Note: the PDK is modified. The flow below ran on ASAP7 with modified .lib files, in which the cells' delays, pin capacitances and power were randomly rescaled. The results are therefore not those of the original ASAP7. The other PDK files (.lef, .gds, wire RC) are unchanged.

--- config.mk ---
export PLATFORM = asap7
export DESIGN_NAME = usb_line_state_monitor
export DESIGN_NICKNAME = d
export VERILOG_FILES = /design/src/rtl/usb_line_state_monitor_pkg.sv /design/src/rtl/usb_line_state_monitor_sync.sv /design/src/rtl/usb_line_state_monitor.sv
export SDC_FILE = /design/constraint.sdc
export NUM_CORES = 1
export LEC_CHECK = 0
export BUFFER_PORTS_ARGS = -buffer_cell BUFx4_ASAP7_75t_R
export CORE_MARGIN = 1
export CORE_UTILIZATION = 65
export CORNER = TC
export DETAILED_ROUTE_END_ITERATION = 7
export MAX_ROUTING_LAYER = M5
export PLACE_DENSITY = 0.93
export SLEW_MARGIN = 20
export SYNTH_ARGS = -nofsm -noshare
export SYNTH_HDL_FRONTEND = slang
export SYNTH_SLANG_ARGS = --single-unit
export TC_NLDM_LIB_FILES = /design/modified/asap7sc7p5t_AO_RVT_TT_nldm_211120.lib /design/modified/asap7sc7p5t_INVBUF_RVT_TT_nldm_220122.lib /design/modified/asap7sc7p5t_OA_RVT_TT_nldm_211120.lib /design/modified/asap7sc7p5t_SIMPLE_RVT_TT_nldm_211120.lib /design/modified/asap7sc7p5t_SEQ_RVT_TT_nldm_220123.lib
--- constraint.sdc ---
# times in ps, capacitances in fF
create_clock -name clk_48mhz -period 760 [get_ports clk_48mhz]
set_clock_uncertainty 5 [all_clocks]
set_input_delay 76 -clock clk_48mhz [delete_from_list [all_inputs] [get_ports clk_48mhz]]
set_output_delay 76 -clock clk_48mhz [all_outputs]
set_load 1 [all_outputs]
--- src/rtl/usb_line_state_monitor_pkg.sv ---
// Shared definitions for the USB line-state monitor: line-state codes,
// controller state enum and counter-sizing helpers.
package usb_line_pkg;

  // Line-state code is {D-, D+}, so J (P=1,N=0) is 1 and K is 2.
  localparam logic [1:0] LS_SE0 = 2'd0;
  localparam logic [1:0] LS_J   = 2'd1;
  localparam logic [1:0] LS_K   = 2'd2;
  localparam logic [1:0] LS_SE1 = 2'd3;

  typedef enum logic [1:0] {
    ST_POR       = 2'd0,
    ST_ACTIVE    = 2'd1,
    ST_BUS_RESET = 2'd2,
    ST_SUSPEND   = 2'd3
  } lsm_state_e;

  function automatic int max_int(input int a, input int b);
    return (a > b) ? a : b;
  endfunction

  function automatic int cnt_width(input int max_val);
    return (max_val < 1) ? 1 : $clog2(max_val + 1);
  endfunction

endpackage

--- src/rtl/usb_line_state_monitor_sync.sv ---
// Receive-path conditioning: tx masking, two-flop synchroniser and a
// three-sample agreement filter that drives the registered line state.
module usb_line_sync
  import usb_line_pkg::*;
(
  input  logic       clk_48mhz,
  input  logic       reset,
  input  logic       usb_p_rx_i,
  input  logic       usb_n_rx_i,
  input  logic       usb_tx_en_i,
  output logic [1:0] line_state_o
);

  logic [1:0] raw;
  logic [1:0] s1_q, s2_q, d1_q, d2_q, ls_q;

  // Our own transmission echoes on the receive pads; present it as idle.
  assign raw = usb_tx_en_i ? LS_J : {usb_n_rx_i, usb_p_rx_i};

  always_ff @(posedge clk_48mhz) begin
    if (reset) begin
      s1_q <= LS_J;
      s2_q <= LS_J;
      d1_q <= LS_J;
      d2_q <= LS_J;
      ls_q <= LS_J;
    end else begin
      s1_q <= raw;
      s2_q <= s1_q;
      d1_q <= s2_q;
      d2_q <= d1_q;
      if ((s2_q == d1_q) && (d1_q == d2_q)) ls_q <= s2_q;
    end
  end

  assign line_state_o = ls_q;

endmodule

--- src/rtl/usb_line_state_monitor.sv ---
// USB line-state monitor: classifies the filtered bus state and sequences
// power-on reset, bus reset, suspend and resume for the bootloader core.
//
// state     | meaning
// ----------+---------------------------------------------------------
// POR       | power-on hold, usb_reset high, line activity ignored
// ACTIVE    | normal operation, watching for long SE0 or long idle J
// BUS_RESET | SE0 qualified, usb_reset high until hold time after SE0
// SUSPEND   | idle J qualified, waiting for K (resume) or SE0 (reset)
module usb_line_state_monitor
  import usb_line_pkg::*;
#(
  parameter int POR_CYCLES        = 4096,
  parameter int SE0_RESET_CYCLES  = 120,
  parameter int RESET_HOLD_CYCLES = 480,
  parameter int SUSPEND_CYCLES    = 144000
) (
  input  logic       clk_48mhz,
  input  logic       reset,
  input  logic       usb_p_rx,
  input  logic       usb_n_rx,
  input  logic       usb_tx_en,
  output logic [1:0] line_state,
  output logic       usb_reset,
  output logic       suspended,
  output logic       resume_detect,
  output logic [7:0] bus_reset_count
);

  localparam int DET_W = cnt_width(max_int(SE0_RESET_CYCLES, SUSPEND_CYCLES));
  localparam int TMR_W = cnt_width(max_int(POR_CYCLES, RESET_HOLD_CYCLES));

  localparam logic [DET_W-1:0] SE0_TC  = DET_W'(SE0_RESET_CYCLES - 1);
  localparam logic [DET_W-1:0] IDLE_TC = DET_W'(SUSPEND_CYCLES - 1);
  localparam logic [DET_W-1:0] DET_MAX = '1;
  localparam logic [TMR_W-1:0] POR_TC  = TMR_W'(POR_CYCLES - 1);
  localparam logic [TMR_W-1:0] HOLD_TC = TMR_W'(RESET_HOLD_CYCLES - 1);

  logic [1:0]       ls;
  logic [DET_W-1:0] se0_cnt_q, se0_cnt_d;
  logic [DET_W-1:0] idle_cnt_q, idle_cnt_d;
  logic [TMR_W-1:0] timer_q;
  lsm_state_e       state_q;
  logic             usb_reset_q, suspended_q, resume_q;
  logic [7:0]       brc_q;
  logic             se0_hit, idle_hit;

  usb_line_sync u_sync (
    .clk_48mhz   (clk_48mhz),
    .reset       (reset),
    .usb_p_rx_i  (usb_p_rx),
    .usb_n_rx_i  (usb_n_rx),
    .usb_tx_en_i (usb_tx_en),
    .line_state_o(ls)
  );

  always_comb begin
    se0_cnt_d  = '0;
    idle_cnt_d = '0;
    if (ls == LS_SE0)
      se0_cnt_d = (se0_cnt_q == DET_MAX) ? se0_cnt_q : se0_cnt_q + DET_W'(1);
    if ((ls == LS_J) && !usb_tx_en)
      idle_cnt_d = (idle_cnt_q == DET_MAX) ? idle_cnt_q : idle_cnt_q + DET_W'(1);
  end

  // >= rather than == so a run that started during POR still qualifies.
  assign se0_hit  = (ls == LS_SE0) && (se0_cnt_q >= SE0_TC);
  assign idle_hit = (ls == LS_J) && !usb_tx_en && (idle_cnt_q >= IDLE_TC);

  always_ff @(posedge clk_48mhz) begin
    if (reset) begin
      se0_cnt_q  <= '0;
      idle_cnt_q <= '0;
    end else begin
      se0_cnt_q  <= se0_cnt_d;
      idle_cnt_q <= idle_cnt_d;
    end
  end

  always_ff @(posedge clk_48mhz) begin
    if (reset) begin
      state_q     <= ST_POR;
      timer_q     <= POR_TC;
      usb_reset_q <= 1'b1;
      suspended_q <= 1'b0;
      resume_q    <= 1'b0;
      brc_q       <= 8'd0;
    end else begin
      resume_q <= 1'b0;
      case (state_q)
        ST_POR: begin
          if (timer_q == '0) begin
            state_q     <= ST_ACTIVE;
            usb_reset_q <= 1'b0;
          end else begin
            timer_q <= timer_q - TMR_W'(1);
          end
        end
        ST_ACTIVE: begin
          if (se0_hit) begin
            state_q     <= ST_BUS_RESET;
            usb_reset_q <= 1'b1;
            timer_q     <= HOLD_TC;
            brc_q       <= brc_q + 8'd1;
          end else if (idle_hit) begin
            state_q     <= ST_SUSPEND;
            suspended_q <= 1'b1;
          end
        end
        ST_BUS_RESET: begin
          // Hold time counts down only once SE0 has gone; SE0 reloads it.
          if (ls == LS_SE0) begin
            timer_q <= HOLD_TC;
          end else if (timer_q == '0) begin
            state_q     <= ST_ACTIVE;
            usb_reset_q <= 1'b0;
          end else begin
            timer_q <= timer_q - TMR_W'(1);
          end
        end
        ST_SUSPEND: begin
          if (ls == LS_K) begin
            state_q     <= ST_ACTIVE;
            suspended_q <= 1'b0;
            resume_q    <= 1'b1;
          end else if (se0_hit) begin
            state_q     <= ST_BUS_RESET;
            suspended_q <= 1'b0;
            usb_reset_q <= 1'b1;
            timer_q     <= HOLD_TC;
            brc_q       <= brc_q + 8'd1;
          end
        end
        default: begin
          state_q     <= ST_POR;
          timer_q     <= POR_TC;
          usb_reset_q <= 1'b1;
          suspended_q <= 1'b0;
        end
      endcase
    end
  end

  assign line_state      = ls;
  assign usb_reset       = usb_reset_q;
  assign suspended       = suspended_q;
  assign resume_detect   = resume_q;
  assign bus_reset_count = brc_q;

endmodule

--- asap7_excerpts/config.mk ---
# From asap7/config.mk (excerpt)
# The design's config.mk overrides what is set with ?=.
export DONT_USE_CELLS          = *x1p*_ASAP7* *xp*_ASAP7*
export DONT_USE_CELLS          += SDF* ICG*
export IO_PLACER_H             ?= M4
export IO_PLACER_V             ?= M5
export PLACE_DENSITY ?= 0.60
export MIN_ROUTING_LAYER       ?= M2
export MIN_CLK_ROUTING_LAYER   ?= M4
export MAX_ROUTING_LAYER       ?= M7
--- asap7_excerpts/tech.lef ---
# From asap7/lef/asap7_tech_1x_201209.lef (excerpt)
LAYER M2
  TYPE ROUTING ;
  DIRECTION HORIZONTAL ;
  WIDTH 0.018 ;
  PITCH 0.045 0.036 ;
END M2
LAYER M3
  TYPE ROUTING ;
  DIRECTION VERTICAL ;
  PITCH 0.036 ;
  WIDTH 0.018 ;
END M3
LAYER M4
  TYPE ROUTING ;
  DIRECTION HORIZONTAL ;
  PITCH 0.048 ;
  WIDTH 0.024 ;
END M4
LAYER M5
  TYPE ROUTING ;
  DIRECTION VERTICAL ;
  PITCH 0.048 ;
  WIDTH 0.024 ;
END M5
LAYER M6
  TYPE ROUTING ;
  DIRECTION HORIZONTAL ;
  PITCH 0.064 ;
  WIDTH 0.032 ;
END M6
LAYER M7
  TYPE ROUTING ;
  DIRECTION VERTICAL ;
  PITCH 0.064 ;
  WIDTH 0.032 ;
  TYPE ROUTING ;
  DIRECTION VERTICAL ;
END M7
# From asap7/lef/asap7sc7p5t_28_R_1x_220121a.lef (excerpt)
SITE asap7sc7p5t
  CLASS CORE ;
  SIZE 0.054 BY 0.270 ;
END asap7sc7p5t
--- asap7_excerpts/setRC.tcl ---
# From asap7/setRC.tcl (excerpt)
# kohm/um and fF/um, for estimates until the routed wires are extracted.
set_layer_rc -layer M2 -resistance 4.62311E-02 -capacitance 1.84542E-01
set_layer_rc -layer M3 -resistance 3.63251E-02 -capacitance 1.53955E-01
set_layer_rc -layer M4 -resistance 2.03083E-02 -capacitance 1.89434E-01
set_layer_rc -layer M5 -resistance 1.93005E-02 -capacitance 1.71593E-01
set_layer_rc -layer M6 -resistance 1.18619E-02 -capacitance 1.76146E-01
set_layer_rc -layer M7 -resistance 1.25311E-02 -capacitance 1.47030E-01
set_wire_rc -signal -resistance 3.23151E-02 -capacitance 1.73323E-01
set_wire_rc -clock -resistance 5.13971E-02 -capacitance 1.44549E-01
--- asap7_excerpts/modified/cells.lib ---
/* modified .lib (not the original values) */
/* An excerpt, not the whole library; the values are the modified ones that the flow read. Cells:
   for some kinds of gate, the type with the most instances after synthesis (run 1). It also covers
   part of the worst setup path after synthesis (run 1). Delay tables are given for some arcs of
   that path, cut to the rows and columns near its slews and loads. Further tables are examples,
   with their first few index points only. All files have the units and conditions of the first.
   Other cells, attributes and tables are omitted. */
/* /design/modified/asap7sc7p5t_AO_RVT_TT_nldm_211120.lib (modified) */
library (asap7sc7p5t_AO_RVT_TT_nldm_211120) {
  delay_model : table_lookup;
  capacitive_load_unit (1,ff);
  leakage_power_unit : "1pW";
  time_unit : "1ps";
  voltage_unit : "1V";
  input_threshold_pct_fall : 50;
  input_threshold_pct_rise : 50;
  nom_voltage : 0.7;
  output_threshold_pct_fall : 50;
  output_threshold_pct_rise : 50;
  slew_lower_threshold_pct_fall : 10;
  slew_lower_threshold_pct_rise : 10;
  slew_upper_threshold_pct_fall : 90;
  slew_upper_threshold_pct_rise : 90;
  lu_table_template (delay_template_7x7_x1) {
    variable_1 : input_net_transition;
    variable_2 : total_output_net_capacitance;
  }
  cell (AO21x1_ASAP7_75t_R) {
    area : 0.08748;
    leakage_power () {
      value : 114.053;
    }
    pin (Y) {
      direction : output;
      function : "(A1 * A2) + (B)";
      timing () {
        related_pin : "A1";
        timing_sense : positive_unate;
        timing_type : combinational;
        cell_rise (delay_template_7x7_x1) {
          index_1 ("5, 10");
          index_2 ("0.72, 1.44");
          values ( \
            "9.25568, 11.0723", \
            "9.87068, 11.6865" \
          );
        }
      }
    }
    pin (A1) {
      direction : input;
      capacitance : 0.4337;
      rise_capacitance : 0.4337;
      fall_capacitance : 0.427034;
    }
    pin (A2) {
      direction : input;
      capacitance : 0.444616;
      rise_capacitance : 0.444616;
      fall_capacitance : 0.444296;
    }
    pin (B) {
      direction : input;
      capacitance : 0.445175;
      rise_capacitance : 0.440318;
      fall_capacitance : 0.445175;
    }
  }
}
/* /design/modified/asap7sc7p5t_INVBUF_RVT_TT_nldm_220122.lib (modified) */
library (asap7sc7p5t_INVBUF_RVT_TT_nldm_211120) {
  lu_table_template (delay_template_7x7_x1) {
    variable_1 : input_net_transition;
    variable_2 : total_output_net_capacitance;
  }
  cell (BUFx2_ASAP7_75t_R) {
    area : 0.0729;
    leakage_power () {
      value : 88.6769;
    }
    pin (Y) {
      direction : output;
      function : "A";
      timing () {
        related_pin : "A";
        timing_sense : positive_unate;
        timing_type : combinational;
        cell_rise (delay_template_7x7_x1) {
          index_1 ("5, 10, 20");
          index_2 ("1.44, 2.88");
          values ( \
            "13.1971, 15.7809", \
            "14.5824, 17.1119", \
            "17.0999, 19.6466" \
          );
        }
      }
    }
    pin (A) {
      direction : input;
      capacitance : 0.432766;
      rise_capacitance : 0.432766;
      fall_capacitance : 0.432726;
    }
  }
  cell (INVx1_ASAP7_75t_R) {
    area : 0.04374;
    leakage_power () {
      value : 43.9966;
    }
    pin (Y) {
      direction : output;
      function : "!A";
      timing () {
        related_pin : "A";
        timing_sense : negative_unate;
        timing_type : combinational;
        cell_rise (delay_template_7x7_x1) {
          index_1 ("5, 10, 20");
          index_2 ("0.72, 1.44, 2.88");
          values ( \
            "6.42365, 9.15236, 14.4852", \
            "8.0904, 10.8028, 16.101", \
            "10.7817, 14.1998, 19.6831" \
          );
        }
      }
    }
    pin (A) {
      direction : input;
      capacitance : 0.508341;
      rise_capacitance : 0.508341;
      fall_capacitance : 0.508111;
    }
  }
}
/* /design/modified/asap7sc7p5t_OA_RVT_TT_nldm_211120.lib (modified) */
library (asap7sc7p5t_OA_RVT_TT_nldm_211120) {
  lu_table_template (delay_template_7x7_x1) {
    variable_1 : input_net_transition;
    variable_2 : total_output_net_capacitance;
  }
  cell (OAI21x1_ASAP7_75t_R) {
    area : 0.11664;
    leakage_power () {
      value : 96.6586;
    }
    pin (Y) {
      direction : output;
      function : "(!A1 * !A2) + (!B)";
      timing () {
        related_pin : "A1";
        timing_sense : negative_unate;
        timing_type : combinational;
        cell_rise (delay_template_7x7_x1) {
          index_1 ("5, 10, 20");
          index_2 ("0.72, 1.44");
          values ( \
            "5.57906, 7.11796", \
            "6.39824, 7.95258", \
            "8.09741, 9.73242" \
          );
        }
      }
    }
    pin (A1) {
      direction : input;
      capacitance : 0.812052;
      rise_capacitance : 0.812052;
      fall_capacitance : 0.800847;
    }
    pin (A2) {
      direction : input;
      capacitance : 0.695323;
      rise_capacitance : 0.695323;
      fall_capacitance : 0.695268;
    }
    pin (B) {
      direction : input;
      capacitance : 0.913004;
      rise_capacitance : 0.911442;
      fall_capacitance : 0.913004;
    }
  }
}
/* /design/modified/asap7sc7p5t_SIMPLE_RVT_TT_nldm_211120.lib (modified) */
library (asap7sc7p5t_SIMPLE_RVT_TT_nldm_211120) {
  lu_table_template (delay_template_7x7_x1) {
    variable_1 : input_net_transition;
    variable_2 : total_output_net_capacitance;
  }
  power_lut_template (power_template_7x7_x1) {
    variable_1 : input_transition_time;
    variable_2 : total_output_net_capacitance;
  }
  cell (AND3x1_ASAP7_75t_R) {
    area : 0.08748;
    leakage_power () {
      value : 53.4028;
    }
    pin (Y) {
      direction : output;
      function : "(A * B * C)";
      internal_power () {
        related_pin : "C";
        rise_power (power_template_7x7_x1) {
          index_1 ("5, 10");
          index_2 ("0.72, 1.44, 2.88");
          values ( \
            "0.146148, 0.152523, 0.159375", \
            "0.141342, 0.147425, 0.154318" \
          );
        }
      }
    }
    pin (A) {
      direction : input;
      capacitance : 0.595653;
      rise_capacitance : 0.594993;
      fall_capacitance : 0.595653;
    }
    pin (B) {
      direction : input;
      capacitance : 0.558545;
      rise_capacitance : 0.558545;
      fall_capacitance : 0.546512;
    }
    pin (C) {
      direction : input;
      capacitance : 0.557813;
      rise_capacitance : 0.557813;
      fall_capacitance : 0.54467;
    }
  }
  cell (AND3x2_ASAP7_75t_R) {
    area : 0.10206;
    pin (Y) {
      direction : output;
      function : "(A * B * C)";
      timing () {
        related_pin : "C";
        timing_sense : positive_unate;
        timing_type : combinational;
        cell_rise (delay_template_7x7_x1) {
          index_1 ("10, 20");
          index_2 ("1.44, 2.88, 5.76");
          values ( \
            "27.4068, 31.3413, 37.8686", \
            "29.0422, 32.9688, 39.5084" \
          );
        }
      }
    }
    pin (A) {
      direction : input;
      capacitance : 0.596363;
      rise_capacitance : 0.595058;
      fall_capacitance : 0.596363;
    }
    pin (B) {
      direction : input;
      capacitance : 0.556313;
      rise_capacitance : 0.556313;
      fall_capacitance : 0.544763;
    }
    pin (C) {
      direction : input;
      capacitance : 0.589955;
      rise_capacitance : 0.589955;
      fall_capacitance : 0.577585;
    }
  }
  cell (NAND2x1_ASAP7_75t_R) {
    area : 0.08748;
    leakage_power () {
      value : 88.4984;
    }
    pin (Y) {
      direction : output;
      function : "(!A) + (!B)";
      timing () {
        related_pin : "B";
        timing_sense : negative_unate;
        timing_type : combinational;
        cell_rise (delay_template_7x7_x1) {
          index_1 ("5, 10, 20");
          index_2 ("0.72, 1.44");
          values ( \
            "6.98777, 9.53056", \
            "8.43446, 10.9299", \
            "11.046, 13.9273" \
          );
        }
      }
      internal_power () {
        related_pin : "B";
        rise_power (power_template_7x7_x1) {
          index_1 ("5, 10");
          index_2 ("0.72, 1.44, 2.88");
          values ( \
            "0.263697, 0.274187, 0.282683", \
            "0.253323, 0.261542, 0.271048" \
          );
        }
      }
    }
    pin (A) {
      direction : input;
      capacitance : 0.940674;
      rise_capacitance : 0.940674;
      fall_capacitance : 0.906272;
    }
    pin (B) {
      direction : input;
      capacitance : 0.940814;
      rise_capacitance : 0.939401;
      fall_capacitance : 0.940814;
    }
  }
  cell (NOR2x1_ASAP7_75t_R) {
    area : 0.08748;
    leakage_power () {
      value : 40.2108;
    }
    pin (Y) {
      direction : output;
      function : "(!A * !B)";
      timing () {
        related_pin : "A";
        timing_sense : negative_unate;
        timing_type : combinational;
        cell_rise (delay_template_7x7_x1) {
          index_1 ("5, 10");
          index_2 ("0.72, 1.44, 2.88");
          values ( \
            "6.07748, 7.91469, 11.534", \
            "7.06208, 8.91379, 12.5519" \
          );
        }
      }
    }
    pin (A) {
      direction : input;
      capacitance : 0.771047;
      rise_capacitance : 0.742082;
      fall_capacitance : 0.771047;
    }
    pin (B) {
      direction : input;
      capacitance : 0.783229;
      rise_capacitance : 0.783229;
      fall_capacitance : 0.781327;
    }
  }
  cell (OR2x2_ASAP7_75t_R) {
    area : 0.08748;
    pin (Y) {
      direction : output;
      function : "(A) + (B)";
      timing () {
        related_pin : "B";
        timing_sense : positive_unate;
        timing_type : combinational;
        cell_fall (delay_template_7x7_x1) {
          index_1 ("10, 20");
          index_2 ("1.44, 2.88, 5.76");
          values ( \
            "23.6167, 26.972, 32.5526", \
            "26.7753, 30.1312, 35.7164" \
          );
        }
      }
    }
    pin (A) {
      direction : input;
      capacitance : 0.486448;
      rise_capacitance : 0.47564;
      fall_capacitance : 0.486448;
    }
    pin (B) {
      direction : input;
      capacitance : 0.499933;
      rise_capacitance : 0.499933;
      fall_capacitance : 0.498777;
    }
  }
  cell (OR3x1_ASAP7_75t_R) {
    area : 0.08748;
    leakage_power () {
      value : 59.2719;
    }
    pin (Y) {
      direction : output;
      function : "(A) + (B) + (C)";
      timing () {
        related_pin : "A";
        timing_sense : positive_unate;
        timing_type : combinational;
        cell_fall (delay_template_7x7_x1) {
          index_1 ("10, 20, 40");
          index_2 ("1.44, 2.88, 5.76");
          values ( \
            "29.7737, 35.5763, 45.6719", \
            "32.578, 38.3736, 48.4765", \
            "38.0203, 43.8784, 53.9541" \
          );
        }
      }
    }
    pin (A) {
      direction : input;
      capacitance : 0.567849;
      rise_capacitance : 0.567849;
      fall_capacitance : 0.565836;
    }
    pin (B) {
      direction : input;
      capacitance : 0.53094;
      rise_capacitance : 0.520073;
      fall_capacitance : 0.53094;
    }
    pin (C) {
      direction : input;
      capacitance : 0.531214;
      rise_capacitance : 0.519334;
      fall_capacitance : 0.531214;
    }
  }
  cell (OR3x2_ASAP7_75t_R) {
    area : 0.10206;
    pin (Y) {
      direction : output;
      function : "(A) + (B) + (C)";
      timing () {
        related_pin : "B";
        timing_sense : positive_unate;
        timing_type : combinational;
        cell_fall (delay_template_7x7_x1) {
          index_1 ("20, 40");
          index_2 ("1.44, 2.88, 5.76");
          values ( \
            "37.0377, 41.1063, 47.6048", \
            "41.8298, 45.8576, 52.3467" \
          );
        }
      }
    }
    pin (A) {
      direction : input;
      capacitance : 0.567802;
      rise_capacitance : 0.567802;
      fall_capacitance : 0.567088;
    }
    pin (B) {
      direction : input;
      capacitance : 0.529068;
      rise_capacitance : 0.518151;
      fall_capacitance : 0.529068;
    }
    pin (C) {
      direction : input;
      capacitance : 0.557251;
      rise_capacitance : 0.546139;
      fall_capacitance : 0.557251;
    }
  }
  cell (OR4x1_ASAP7_75t_R) {
    area : 0.10206;
    pin (Y) {
      direction : output;
      function : "(A) + (B) + (C) + (D)";
      timing () {
        related_pin : "A";
        timing_sense : positive_unate;
        timing_type : combinational;
        cell_fall (delay_template_7x7_x1) {
          index_1 ("20, 40, 80");
          index_2 ("0.72, 1.44, 2.88");
          values ( \
            "34.1771, 38.1742, 44.6269", \
            "39.7951, 43.7639, 50.1661", \
            "48.3559, 52.4344, 59.2672" \
          );
        }
      }
    }
    pin (A) {
      direction : input;
      capacitance : 0.572328;
      rise_capacitance : 0.572328;
      fall_capacitance : 0.568798;
    }
    pin (B) {
      direction : input;
      capacitance : 0.529781;
      rise_capacitance : 0.519431;
      fall_capacitance : 0.529781;
    }
    pin (C) {
      direction : input;
      capacitance : 0.525866;
      rise_capacitance : 0.515548;
      fall_capacitance : 0.525866;
    }
    pin (D) {
      direction : input;
      capacitance : 0.544543;
      rise_capacitance : 0.5326;
      fall_capacitance : 0.544543;
    }
  }
  cell (XNOR2x2_ASAP7_75t_R) {
    area : 0.16038;
    leakage_power () {
      value : 139.557;
    }
    pin (Y) {
      direction : output;
      function : "(A * B) + (!A * !B)";
      timing () {
        related_pin : "A";
        timing_sense : positive_unate;
        timing_type : combinational;
        when : "B";
        cell_rise (delay_template_7x7_x1) {
          index_1 ("5, 10");
          index_2 ("1.44, 2.88");
          values ( \
            "16.5346, 19.3251", \
            "17.4064, 20.1965" \
          );
        }
      }
    }
    pin (A) {
      direction : input;
      capacitance : 0.962928;
      rise_capacitance : 0.958709;
      fall_capacitance : 0.962928;
    }
    pin (B) {
      direction : input;
      capacitance : 0.930945;
      rise_capacitance : 0.930945;
      fall_capacitance : 0.827412;
    }
  }
}
/* /design/modified/asap7sc7p5t_SEQ_RVT_TT_nldm_220123.lib (modified) */
library (asap7sc7p5t_SEQ_RVT_TT_nldm_220123) {
  lu_table_template (delay_template_7x7) {
    variable_1 : input_net_transition;
    variable_2 : total_output_net_capacitance;
  }
  power_lut_template (passive_power_template_7x1) {
    variable_1 : input_transition_time;
  }
  cell (DFFHQNx1_ASAP7_75t_R) {
    area : 0.2916;
    leakage_power () {
      value : 181.492;
    }
    pin (QN) {
      direction : output;
      function : "IQN";
      timing () {
        related_pin : "CLK";
        timing_sense : non_unate;
        timing_type : rising_edge;
        cell_fall (delay_template_7x7) {
          index_1 ("5, 10");
          index_2 ("2.88, 5.76");
          values ( \
            "53.0504, 64.2341", \
            "54.6148, 65.7988" \
          );
        }
      }
    }
    pin (CLK) {
      direction : input;
      capacitance : 0.346557;
      rise_capacitance : 0.346361;
      fall_capacitance : 0.346557;
      internal_power () {
        when : "(!D * !QN)";
        fall_power (passive_power_template_7x1) {
          index_1 ("5, 10");
          values ( \
            "0.659913, 0.655966" \
          );
        }
      }
    }
    pin (D) {
      direction : input;
      capacitance : 0.40794;
      rise_capacitance : 0.40794;
      fall_capacitance : 0.405665;
    }
    ff (IQN,IQNN) {
      clocked_on : "CLK";
      next_state : "!D";
    }
  }
}
(results with the modified .lib)
Yosys cells after proc, flatten, opt, wreduce, memory -nomap -nowiden. Cells that the tools add are included.

Magnitude comparators: 2. Equal/unequal tests: 15. Mux-type cells: 26. Reductions and logical operators: 17. Bitwise operators: 3. $add $sub $neg: 4.

Operators by type and width (count): $mux 13 (4); $pmux 13 s4 (1); $add 18x1->18 const B (2); $eq 18x18->1 const B (2); $ge 18x18->1 const B (1); $ge 18x7->1 const B (1); $mux 8 (2); $pmux 8 s2 (1); $logic_not 13->1 (1); $sub 13x1->13 const B (1); $mux 2 (6); $mux 1 (9); $add 8x1->8 const B (1); $ne 2x2->1 const B (4); $pmux 2 s4 (1); $reduce_or 2->1 (4); $eq 2x2->1 const B (3); $ne 3x3->1 const B (2); $eq 2x1->1 const B (2); $eq 2x2->1 (2); $logic_and 1x1->1 (4); $logic_not 2->1 (2); $pmux 1 s4 (1); $reduce_and 2->1 (2); 6 further kinds (8).

Output and inout port bits: 13. Register bits after elaboration: 72. Bits of input ports: 5.

Logic depth before layout (Yosys ltp). Gate-level depths: netlist (run 1).

Depth in word-level cells: 6. Mapped depth: 8.

Modules after synthesis. Synthesis (run 1) repeated with hierarchy kept, for this count alone.

Cells, all modules: 387. Area, all modules: 50.491 µm².

By module, submodules not included: usb_line_state_monitor (area each 44.950 µm², cells each 349, instances 1); usb_line_sync (area each 5.540 µm², cells each 38, instances 1).

Worst setup path before layout (run 1). OpenSTA, ideal clock, no wires.

Path type: register -> register. From: reg idle_cnt_q[0]. To: reg idle_cnt_q[13]. Period minus slack after synthesis: 261.4 ps. Setup slack: 498.6 ps. Arrival: 239.4 ps. Buffers on the path: 0. Stages on the path, launching flop included: 7. Path through: DFFHQNx1 > OR4x1 > OR3x1 > OR3x2 > OR2x2 > NAND2x1 > AND3x2.

Longest elaborated chain between the ends: 1. Elaborated cells between the ends (all ways): 2. Those cells by class: add/sub: 1; eq/ne: 1.

Ends and longest elaborated chain: start: declaration (line usb_line_state_monitor.sv:41) `logic [DET_W-1:0] idle_cnt_q, idle_cnt_d;`; start signal: assignment (line usb_line_state_monitor.sv:76) `idle_cnt_q <= idle_cnt_d;`; $add 18x1->18 or $eq 18x18->1 (tied branches) (line usb_line_state_monitor.sv:63) `idle_cnt_d = (idle_cnt_q == DET_MAX) ? idle_cnt_q : idle_cnt_q + DET_W'(1);`.

Parallel ways exist; a longest one is shown, timed or not. A chain may end at the register's enable or synchronous reset.

Worst setup path in the final report (run 1). Ends and elaborated chain as after synthesis.

The excerpt's cells in the synthesized netlist (run 1).
Cells by type: DFFHQNx1 (count 72, area of all instances 20.995 µm²); AND3x1 (count 38, area of all instances 3.324 µm²); NAND2x1 (count 32, area of all instances 2.799 µm²); OR3x1 (count 29, area of all instances 2.537 µm²); INVx1 (count 26, area of all instances 1.137 µm²); BUFx2 (count 23, area of all instances 1.677 µm²); NOR2x1 (count 19, area of all instances 1.662 µm²); AO21x1 (count 15, area of all instances 1.312 µm²); OR4x1 (count 13, area of all instances 1.327 µm²); OR2x2 (count 12, area of all instances 1.050 µm²); OAI21x1 (count 10, area of all instances 1.166 µm²); XNOR2x2 (count 9, area of all instances 1.443 µm²); AND3x2 (count 2, area of all instances 0.204 µm²); OR3x2 (count 1, area of all instances 0.102 µm²); other types (16) (count 80, area of all instances 9.258 µm²); total (count 381, area of all instances 49.995 µm²).

Slew, load and delay along the worst setup path after synthesis (run 1). OpenSTA, ideal clock, no wires.

Path type: register -> register. Launch clock arrival: 0.0 ps.

Arcs: DFFHQNx1 (timing arc CLK->QN, edge in and out rise->fall, slew at the input 0.0 ps, fanout 6, load capacitance 3.40 fF, cell delay 53.5 ps, arrival at the output 53.5 ps); OR4x1 (timing arc A->Y, edge in and out fall->fall, slew at the input 34.5 ps, fanout 4, load capacitance 2.42 fF, cell delay 46.6 ps, arrival at the output 100.1 ps); OR3x1 (timing arc A->Y, edge in and out fall->fall, slew at the input 25.3 ps, fanout 5, load capacitance 2.56 fF, cell delay 38.5 ps, arrival at the output 138.6 ps); OR3x2 (timing arc B->Y, edge in and out fall->fall, slew at the input 23.7 ps, fanout 4, load capacitance 2.52 fF, cell delay 41.0 ps, arrival at the output 179.6 ps); OR2x2 (timing arc B->Y, edge in and out fall->fall, slew at the input 17.9 ps, fanout 2, load capacitance 1.49 fF, cell delay 26.2 ps, arrival at the output 205.8 ps); NAND2x1 (timing arc B->Y, edge in and out fall->rise, slew at the input 11.5 ps, fanout 1, load capacitance 0.59 fF, cell delay 8.4 ps, arrival at the output 214.2 ps); AND3x2 (timing arc C->Y, edge in and out rise->rise, slew at the input 14.1 ps, fanout 1, load capacitance 0.41 fF, cell delay 25.3 ps, arrival at the output 239.4 ps).

Arrival: 239.4 ps. Data required time: 738.0 ps. Setup slack: 498.6 ps.

(results with the modified .lib)
==> impl_metrics.ini, run 1 <==
[outcome]
status = finished clean

[sta]
period_needed_ps = 275
tightest_slew_ps = 107
fmax_mhz = 3640
whs_ps = 32.8
slew_headroom_pct = 66.6
drv_slew = 0
fin_crit_sh_pct = 36.1
finalHoldViolCount = 0
setup-violations-final = 0
grt_setup_unrepaired = no
tns_ps = 0

[drt]
ant_nets = 0
m2Wirelength_um = 285
drcViolationCount = 0
vias_per_cell = 6.99
drt-pass1-iter-count = 2
first_iter_violations = 80
routed-wl-m4_um = 57
m3_length_um = 353
drt-wirelength-per-cell_um = 1.57
num_vias = 3174
drt-total-wl_um = 714

[setup_path]
cp_max_fo = 6
path_delay_family = simple AND/OR/NAND/NOR gates
critical_path_class = reg2reg
arrival_ps = 301
required_ps = 787
crit_chain = OR4x1 -> OR3x1 -> OR3x2 -> OR2x2 -> NAND2x1 -> AND3x2
max_stage_delay_ps = 62
crit_path_end_kind = flop
cp_slowest_cell = DFFHQNx1
critPathBufInv = 0
cp-start-kind = flop

[synthesis]
synth_xor_area_share_pct = 5.13
synth_flop_cell = DFFHQNx1
ys_seq_area_share_pct = 42.0
syn_area_sq_um = 50.0
synth_area_leader_cell = DFFHQNx1
yosysMostFrequentCell = DFFHQNx1
synth.avg_cell_area_sq_um = 0.131
synth_top_area_share_pct = 42.0
syn-num-nets = 386
synth_compound_gate_area_share_pct = 11.2
synth_comb_area_leader = simple AND/OR/NAND/NOR gates
synth_adder_area_share_pct = 0
synthSimpleGateAreaFrac_pct = 35.7
ys_seq_elements = 72
synth_area_leaders = DFFHQNx1 42%, AND3x1 6.6%, NAND2x1 5.6%
synth_cell_types = 30
synth_common_cells = 72 x DFFHQNx1, 38 x AND3x1, 32 x NAND2x1
ys_async_sr_fraction_pct = 0
yosysWarnings = 1
synthCells = 381

[floorplanning]
dieArea_sq_um = 116
row_count = 32
start_util_pct = 66.6
core_sq_um = 75.1
die_h_um = 10.8
die_x_um = 10.8
io-pin-count = 18

[finish]
drive_gt1_share_pct = 26.7
design.final.nets = 390
syn2layout_area_growth_pct = 6.42
diodes = 0
n_fill_cell = 390

[grt]
grt_overflow = 0
grt_use_total_pct = 10.5
grt_max_degree = 19
grt_pass1_vias = 2894
grt_first_pass_wirelength_um = 1210

[place]
port_buffers = 17
gp_congestion = 0.538
dp_hpwl_um = 523

[cts]
clock-sinks = 72
cts_resized = 0
cts_tree = built
cts_buffers = 9
cts_setup_buffers = 0
clkTransAtPathRegs_ps = 21
h-tree-depth = 3
cts_root_buffer = BUFx2
clk-insertion-delay-late_ps = 43
cts_max_path_buffers = 2
cts_hold_buf = 0

[power_and_ir_drop]
powerDensity_nw_per_um2 = 3600
p_leak_nw = 35.2
ir_worst_vdd_mv = 0.985

[job]
cap_violations = 0

[hold_path]
hp-class = reg2reg
-- through the flow --
step	total power, W	worst slack [ps]	utilization (%)	instance area (sq um)	std cells
floorplan	0.000140	499	-	50.0	381
global placement	0.000141	490	68.9	51.8	438
detailed placement	0.000141	488	68.9	51.8	438
CTS	0.000192	487	70.8	53.2	454
global route	0.000195	480	70.8	53.2	454
finish	0.000191	485	70.8	53.2	454
-- power breakdown --
part           switching (W)  internal (W)
sequential       0.000000995      0.000130
combinational     0.00000261    0.00000263
clock              0.0000299     0.0000257
total              0.0000335      0.000158
-- sequential cells by signal (all words and copies together) (netlist names) --
register / flops
state_q: 2
suspended: 1
u_sync.d1_q: 2
idle_cnt_q: 18
u_sync.s2_q: 2
timer_q: 13
u_sync.s1_q: 2
u_sync.d2_q: 2
usb_reset: 1
bus_reset_count: 8
u_sync.line_state_o: 2
resume_detect: 1
se0_cnt_q: 18
-- placed cells by master, fill, tap and decap left out, types with 12 or more instances in the layout --
cell / instances
DFFHQNx1: 72
AND3x1: 38
NAND2x1: 32
OR3x1: 29
INVx1: 26
AND2x2: 20
NOR2x1: 19
BUFx4: 17
AO21x1: 15
OR4x1: 13
OR2x2: 12
-- metal layers --
metal  global-route usage [%]  vias up  share of wire [%]
M1                          -     1315                  -
M2                       18.5     1710                 40
M3                       15.7      131                 49
M4                       2.37       18                8.0
M5                       2.68        0                2.4
M6                          -        0                  0
M7                          -        -                  0
-- cell families after synthesis --
logic type | count (synthesis)
and+or+nand+nor | 191
DFF | 72
AOI/OAI and AO/OA | 52
buffers and inverters | 50
xor gates and xnor gates | 16
-- final timing paths --
kind / start / to / slack, ps / cells after the start
max reg2reg: idle_cnt_q[0]$_SDFFE_PP0N_ / idle_cnt_q[13]$_SDFFE_PP0N_ / 485 / 6
min reg2reg: u_sync.s1_q[1]$_SDFF_PP0_ / u_sync.s2_q[1]$_SDFF_PP0_ / 33 / 1
min: u_sync.s1_q[1]$_SDFF_PP0_ / u_sync.s2_q[1]$_SDFF_PP0_ / 33 / 1
max: idle_cnt_q[0]$_SDFFE_PP0N_ / idle_cnt_q[13]$_SDFFE_PP0N_ / 485 / 6
-- cell type report --
class | count | area (sq um) | area share, %
multi-input cells | 259 | 26.0 | 48.9
flip-flops and latches | 72 | 21.0 | 39.5
well taps | 64 | 1.87 | 3.51
repair buffers | 17 | 1.74 | 3.26
clock buffers | 13 | 1.25 | 2.36
inverters | 26 | 1.14 | 2.14
clock inverters | 3 | 0.175 | 0.329
No activity file was read; power rests on OpenSTA's default activity.
==> run 2: changes to the inputs <==
--- a/config.mk
+++ b/config.mk
@@ -7,11 +7,11 @@
 export LEC_CHECK = 0
 export BUFFER_PORTS_ARGS = -buffer_cell BUFx4_ASAP7_75t_R
 export CORE_MARGIN = 1
-export CORE_UTILIZATION = 65
+export CORE_UTILIZATION = 61
 export CORNER = TC
 export DETAILED_ROUTE_END_ITERATION = 7
 export MAX_ROUTING_LAYER = M5
-export PLACE_DENSITY = 0.93
+export PLACE_DENSITY = 0.88
 export SLEW_MARGIN = 20
 export SYNTH_ARGS = -nofsm -noshare
 export SYNTH_HDL_FRONTEND = slang
==> constraint.sdc (replaced) <==
# times in ps, capacitances in fF
create_clock -name clk_48mhz -period 270 [get_ports clk_48mhz]
set_clock_uncertainty 5 [all_clocks]
set_input_delay 27 -clock clk_48mhz [delete_from_list [all_inputs] [get_ports clk_48mhz]]
set_output_delay 27 -clock clk_48mhz [all_outputs]
set_load 1 [all_outputs]
(results with the modified .lib)
==> impl_metrics.ini, run 2 (synthesis results as in run 1) <==
[drt]
ant_nets = 0
drt-total-wl_um = 756
vias_per_cell = 6.79
num_vias = 3257
routed-wl-m4_um = 45
m2Wirelength_um = 301
drt-wirelength-per-cell_um = 1.58
drcViolationCount = 0
first_iter_violations = 118
m3_length_um = 392
drt-pass1-iter-count = 4

[place]
dp_hpwl_um = 565
gp_congestion = 0.552
pre_cts_slack_ps = 12.6
port_buffers = 17

[sta]
period_needed_ps = 258
tns_ps = 0
fin_crit_sh_pct = 95.7
tightest_slew_ps = 104
drv_slew = 0
grt_setup_unrepaired = no
finalHoldViolCount = 0
fmax_mhz = 3870
timing.final.ws_setup_ps = 11.6
slew_headroom_pct = 67.5
setup-violations-final = 0

[setup_path]
max_stage_delay_ps = 56
crit_path_end_kind = flop
r2r-start = se0_cnt_q[2]$_SDFFE_PP0N_
critical_path_class = reg2reg
r2r_end = se0_cnt_q[16]$_SDFFE_PP0N_
arrival_ps = 294
reg2reg_slack_ps = 12
required_ps = 306
crit_chain = OR5x1 -> OR2x2 -> OR3x1 -> OR2x2 -> OR3x1 -> AND3x2
cp-start-kind = flop
r2r_cells = 6
cp_slowest_cell = OR5x1
cp_max_fo = 3

[floorplanning]
io-pin-count = 18
core_sq_um = 80.4
die_h_um = 11.1
dieArea_sq_um = 122
row_count = 33
die_x_um = 11.1
start_util_pct = 62.2

[cts]
clkTransAtPathRegs_ps = 23
h-tree-depth = 3
clock-sinks = 72
cts_max_path_buffers = 2
cts_tree = built
clk-insertion-delay-late_ps = 44
cts_root_buffer = BUFx2
cts_buffers = 9

[finish]
final_cell_mix = 72 x DFFHQNx1, 38 x AND3x1, 32 x NAND2x1
drive_gt1_share_pct = 30.9
syn2layout_area_growth_pct = 10.5
final_common_cell = DFFHQNx1
largest_registers = idle_cnt_q x18, se0_cnt_q x18, timer_q x13
design.final.nets = 414
diodes = 0

[grt]
grt_pass1_vias = 3125
use_m2_pct = 17.5
grt_max_degree = 19
m3_usage_pct = 16.6
grt_overflow = 0
use_m4_pct = 1.97
grt-busiest-layer = M2
grt_first_pass_wirelength_um = 1320
grt_use_total_pct = 10.4

[power_and_ir_drop]
p_leak_nw = 38.0
powerDensity_nw_per_um2 = 9700
ir_worst_vdd_mv = 2.93

[hold_path]
hp-class = in2reg
hold_depth = 3
hold_start = usb_tx_en
holdPathEnd = u_sync.s1_q[1]$_SDFF_PP0_

[job]
cap_violations = 0

[outcome]
status = finished clean
run 2: area by class of cell:
cell class                      count  area [sq um]
Tap cell                           66          1.92
Inverter                           26          1.14
Fill cell                         393          25.1
Multi-Input combinational cell    259          26.0
Clock inverter                      5         0.350
Timing Repair Buffer               41          3.81
Clock buffer                       11          1.01
Sequential cell                    72          21.0
run 2: what timing repair did:
item | in CTS | in global routing
setup buffers | 0 | 0
gates resized for setup | 0 | 0
setup endpoints to repair | 0 | 0
hold endpoints to repair | 9 | 0
hold buffers | 2 | 0
run 2: worst max path at each step:
stage | slack, ps | from | cells past startpoint | to
final | 12 | se0_cnt_q[2]$_SDFFE_PP0N_ | 6 | se0_cnt_q[16]$_SDFFE_PP0N_
after global routing | 8 | idle_cnt_q[5]$_SDFFE_PP0N_ | 6 | idle_cnt_q[13]$_SDFFE_PP0N_
after CTS | 13 | se0_cnt_q[2]$_SDFFE_PP0N_ | 6 | se0_cnt_q[16]$_SDFFE_PP0N_
after detailed placement | 13 | idle_cnt_q[5]$_SDFFE_PP0N_ | 6 | idle_cnt_q[13]$_SDFFE_PP0N_
after global placement | 17 | idle_cnt_q[5]$_SDFFE_PP0N_ | 6 | idle_cnt_q[13]$_SDFFE_PP0N_
after floorplan | 9 | idle_cnt_q[0]$_SDFFE_PP0N_ | 6 | idle_cnt_q[13]$_SDFFE_PP0N_
run 2: critical path, delay by kind of cell, from the launching register on:
family,cells,cell delay [ps]
simple gates,6,194
flops,1,55
run 2: per-stage QoR:
stage,hold slack [ps],area [sq um],instances,util (%),total power (W)
3_3_place_gp,33.6,53.8,462,66.9,0.000398
4_1_cts,4.20,55.3,480,68.8,0.000539
3_5_place_dp,33.2,53.8,462,66.9,0.000398
6_report,6.16,55.3,480,68.8,0.000536
5_1_grt,2.61,55.3,480,68.8,0.000549
2_1_floorplan,28.4,50.0,381,-,0.000395
run 2: power breakdown:
group | internal (W) | switching, W
logic | 0.00000890 | 0.00000849
clock network | 0.0000629 | 0.0000896
registers | 0.000364 | 0.00000203
run 2: metal layers:
metal | part of all wire [%] | up-vias
M1 | - | 1363
M2 | 40 | 1747
M3 | 52 | 127
M4 | 6.0 | 20
M5 | 2.2 | 0
M6 | 0 | 0
M7 | 0 | -
==> run 3: changes to the inputs <==
==> constraint.sdc (replaced) <==
# times in ps, capacitances in fF
create_clock -name clk_48mhz -period 280 [get_ports clk_48mhz]
set_clock_uncertainty 5 [all_clocks]
set_input_delay 28 -clock clk_48mhz [delete_from_list [all_inputs] [get_ports clk_48mhz]]
set_output_delay 28 -clock clk_48mhz [all_outputs]
set_load 1 [all_outputs]
(results with the modified .lib)
==> impl_metrics.ini, run 3 (synthesis results as in run 1) <==
[outcome]
status = finished clean

[power_and_ir_drop]
p_int_w = 0.000426
swShare_pct = 18.6
p_leak_nw = 37.3
ir_worst_vdd_mv = 2.92
total_power_w = 0.000523
pwr-share-seq_pct = 67.5
combPwrFrac_pct = 3.2
p_clk_share_pct = 29.3
powerDensity_nw_per_um2 = 9550
p_switching_w = 0.0000973

[floorplanning]
io-pin-count = 18
core_sq_um = 80.4
die_x_um = 11.1
row_count = 33
dieArea_sq_um = 122
die_h_um = 11.1
start_util_pct = 62.2

[cts]
cts_root_buffer = BUFx2
cts_hold_buf = 2
clock-sinks = 72
clkTransAtPathRegs_ps = 22
clk-insertion-delay-late_ps = 44
cts_max_path_buffers = 2
cts_tree = built
cts_setup_buffers = 0
cts_resized = 0
cts_buffers = 9
h-tree-depth = 3

[finish]
drive_gt1_share_pct = 29.9
design.final.nets = 408
n_fill_cell = 412
final_common_cell = DFFHQNx1
design_area_sq_um = 54.8
multiInputGateArea_sq_um = 26.0
seq_area_sq_um = 21.0
final_cell_mix = 72 x DFFHQNx1, 38 x AND3x1, 32 x NAND2x1
diodes = 0
largest_registers = idle_cnt_q x18, se0_cnt_q x18, timer_q x13
syn2layout_area_growth_pct = 9.59

[place]
port_buffers = 17
pre_cts_slack_ps = 15.5
placed_area_sq_um = 53.2
gp_congestion = 0.552
dp_hpwl_um = 563

[setup_path]
arrival_ps = 293
required_ps = 308
r2r_end = se0_cnt_q[13]$_SDFFE_PP0N_
cp_max_fo = 3
reg2reg_slack_ps = 16
r2r-start = se0_cnt_q[8]$_SDFFE_PP0N_
r2r_cells = 5
cp-start-kind = flop
crit_path_end_kind = flop
critical_path_class = reg2reg

[sta]
tns_ps = 0
slew_headroom_pct = 67.5
setup-violations-final = 0
grt_setup_unrepaired = no
drv_slew = 0
period_needed_ps = 264
tightest_slew_ps = 104
finalHoldViolCount = 0
fmax_mhz = 3780
timing.final.ws_setup_ps = 15.8
fin_crit_sh_pct = 94.4

[drt]
num_vias = 3189
first_iter_violations = 128
drt-pass1-iter-count = 4
drcViolationCount = 0
drt-total-wl_um = 755
drt-wirelength-per-cell_um = 1.59
ant_nets = 0
vias_per_cell = 6.73

[job]
cap_violations = 0

[hold_path]
hold_start = usb_tx_en
hp-class = in2reg
hold_depth = 3
holdPathEnd = u_sync.s1_q[1]$_SDFF_PP0_

[grt]
grt_use_total_pct = 10.5
grt_pass1_vias = 3155
grt_max_degree = 19
grt_first_pass_wirelength_um = 1310
grt_overflow = 0
run 3: cell count changes in the layout (fill, tap and decap cells not counted):
cell     previous run  this run
BUFx16f             0         1
INVx2               2         1
BUFx2              11        13
BUFx8               2         0
BUFx3              22        16
run 3: cell type report:
class | instances | area share [%]
clock buffers | 12 | 2.05
clock inverters | 4 | 0.532
inverters | 26 | 2.08
multi-input cells | 259 | 47.5
flip-flops and latches | 72 | 38.3
well taps | 66 | 3.51
repair buffers | 35 | 5.99
run 3: worst max path at each step:
stage / startpoint / to / slack [ps] / cells past startpoint
3_5_place_dp: se0_cnt_q[8]$_SDFFE_PP0N_ / se0_cnt_q[13]$_SDFFE_PP0N_ / 16 / 5
3_3_place_gp: se0_cnt_q[8]$_SDFFE_PP0N_ / se0_cnt_q[13]$_SDFFE_PP0N_ / 21 / 5
2_1_floorplan: idle_cnt_q[0]$_SDFFE_PP0N_ / idle_cnt_q[13]$_SDFFE_PP0N_ / 19 / 6
5_1_grt: se0_cnt_q[8]$_SDFFE_PP0N_ / se0_cnt_q[13]$_SDFFE_PP0N_ / 10 / 5
4_1_cts: se0_cnt_q[8]$_SDFFE_PP0N_ / se0_cnt_q[13]$_SDFFE_PP0N_ / 16 / 5
6_report: se0_cnt_q[8]$_SDFFE_PP0N_ / se0_cnt_q[13]$_SDFFE_PP0N_ / 16 / 5
run 3: through the flow:
step,util (%),std cells,hold WS [ps]
2_1_floorplan,-,381,29.4
3_3_place_gp,66.2,456,33.8
3_5_place_dp,66.2,456,33.7
4_1_cts,68.2,474,6.01
5_1_grt,68.2,474,4.14
6_report,68.2,474,7.33
run 3: critical path, cell delays in order, from the launching register on:
cell      delay (ps)
DFFHQNx1          55
OR5x1             57
OR5x1             58
OR3x1             37
XOR2x2            26
AND2x2            16
run 3: per-layer routing:
| metal | wire, um | vias to the layer above | GRT usage, % | part of all wire, % |
|---|---|---|---|---|
| M1 | - | 1351 | - | - |
| M2 | 296 | 1706 | 17.1 | 39 |
| M3 | 395 | 113 | 17.4 | 52 |
| M4 | 46 | 19 | 2.23 | 6.1 |
| M5 | 16 | 0 | 2.32 | 2.1 |
| M6 | 0 | 0 | - | 0 |
| M7 | 0 | - | - | 0 |
run 3: power groups by stage:
| stage | clock network [W] | logic [W] | registers, W |
|---|---|---|---|
| 6_report | 0.000153 | 0.0000169 | 0.000353 |
| 5_1_grt | 0.000163 | 0.0000177 | 0.000353 |
| 4_1_cts | 0.000155 | 0.0000170 | 0.000353 |
| 3_5_place_dp | 0 | 0.0000165 | 0.000368 |
| 3_3_place_gp | 0 | 0.0000163 | 0.000368 |
| 2_1_floorplan | 0 | 0.0000128 | 0.000368 |
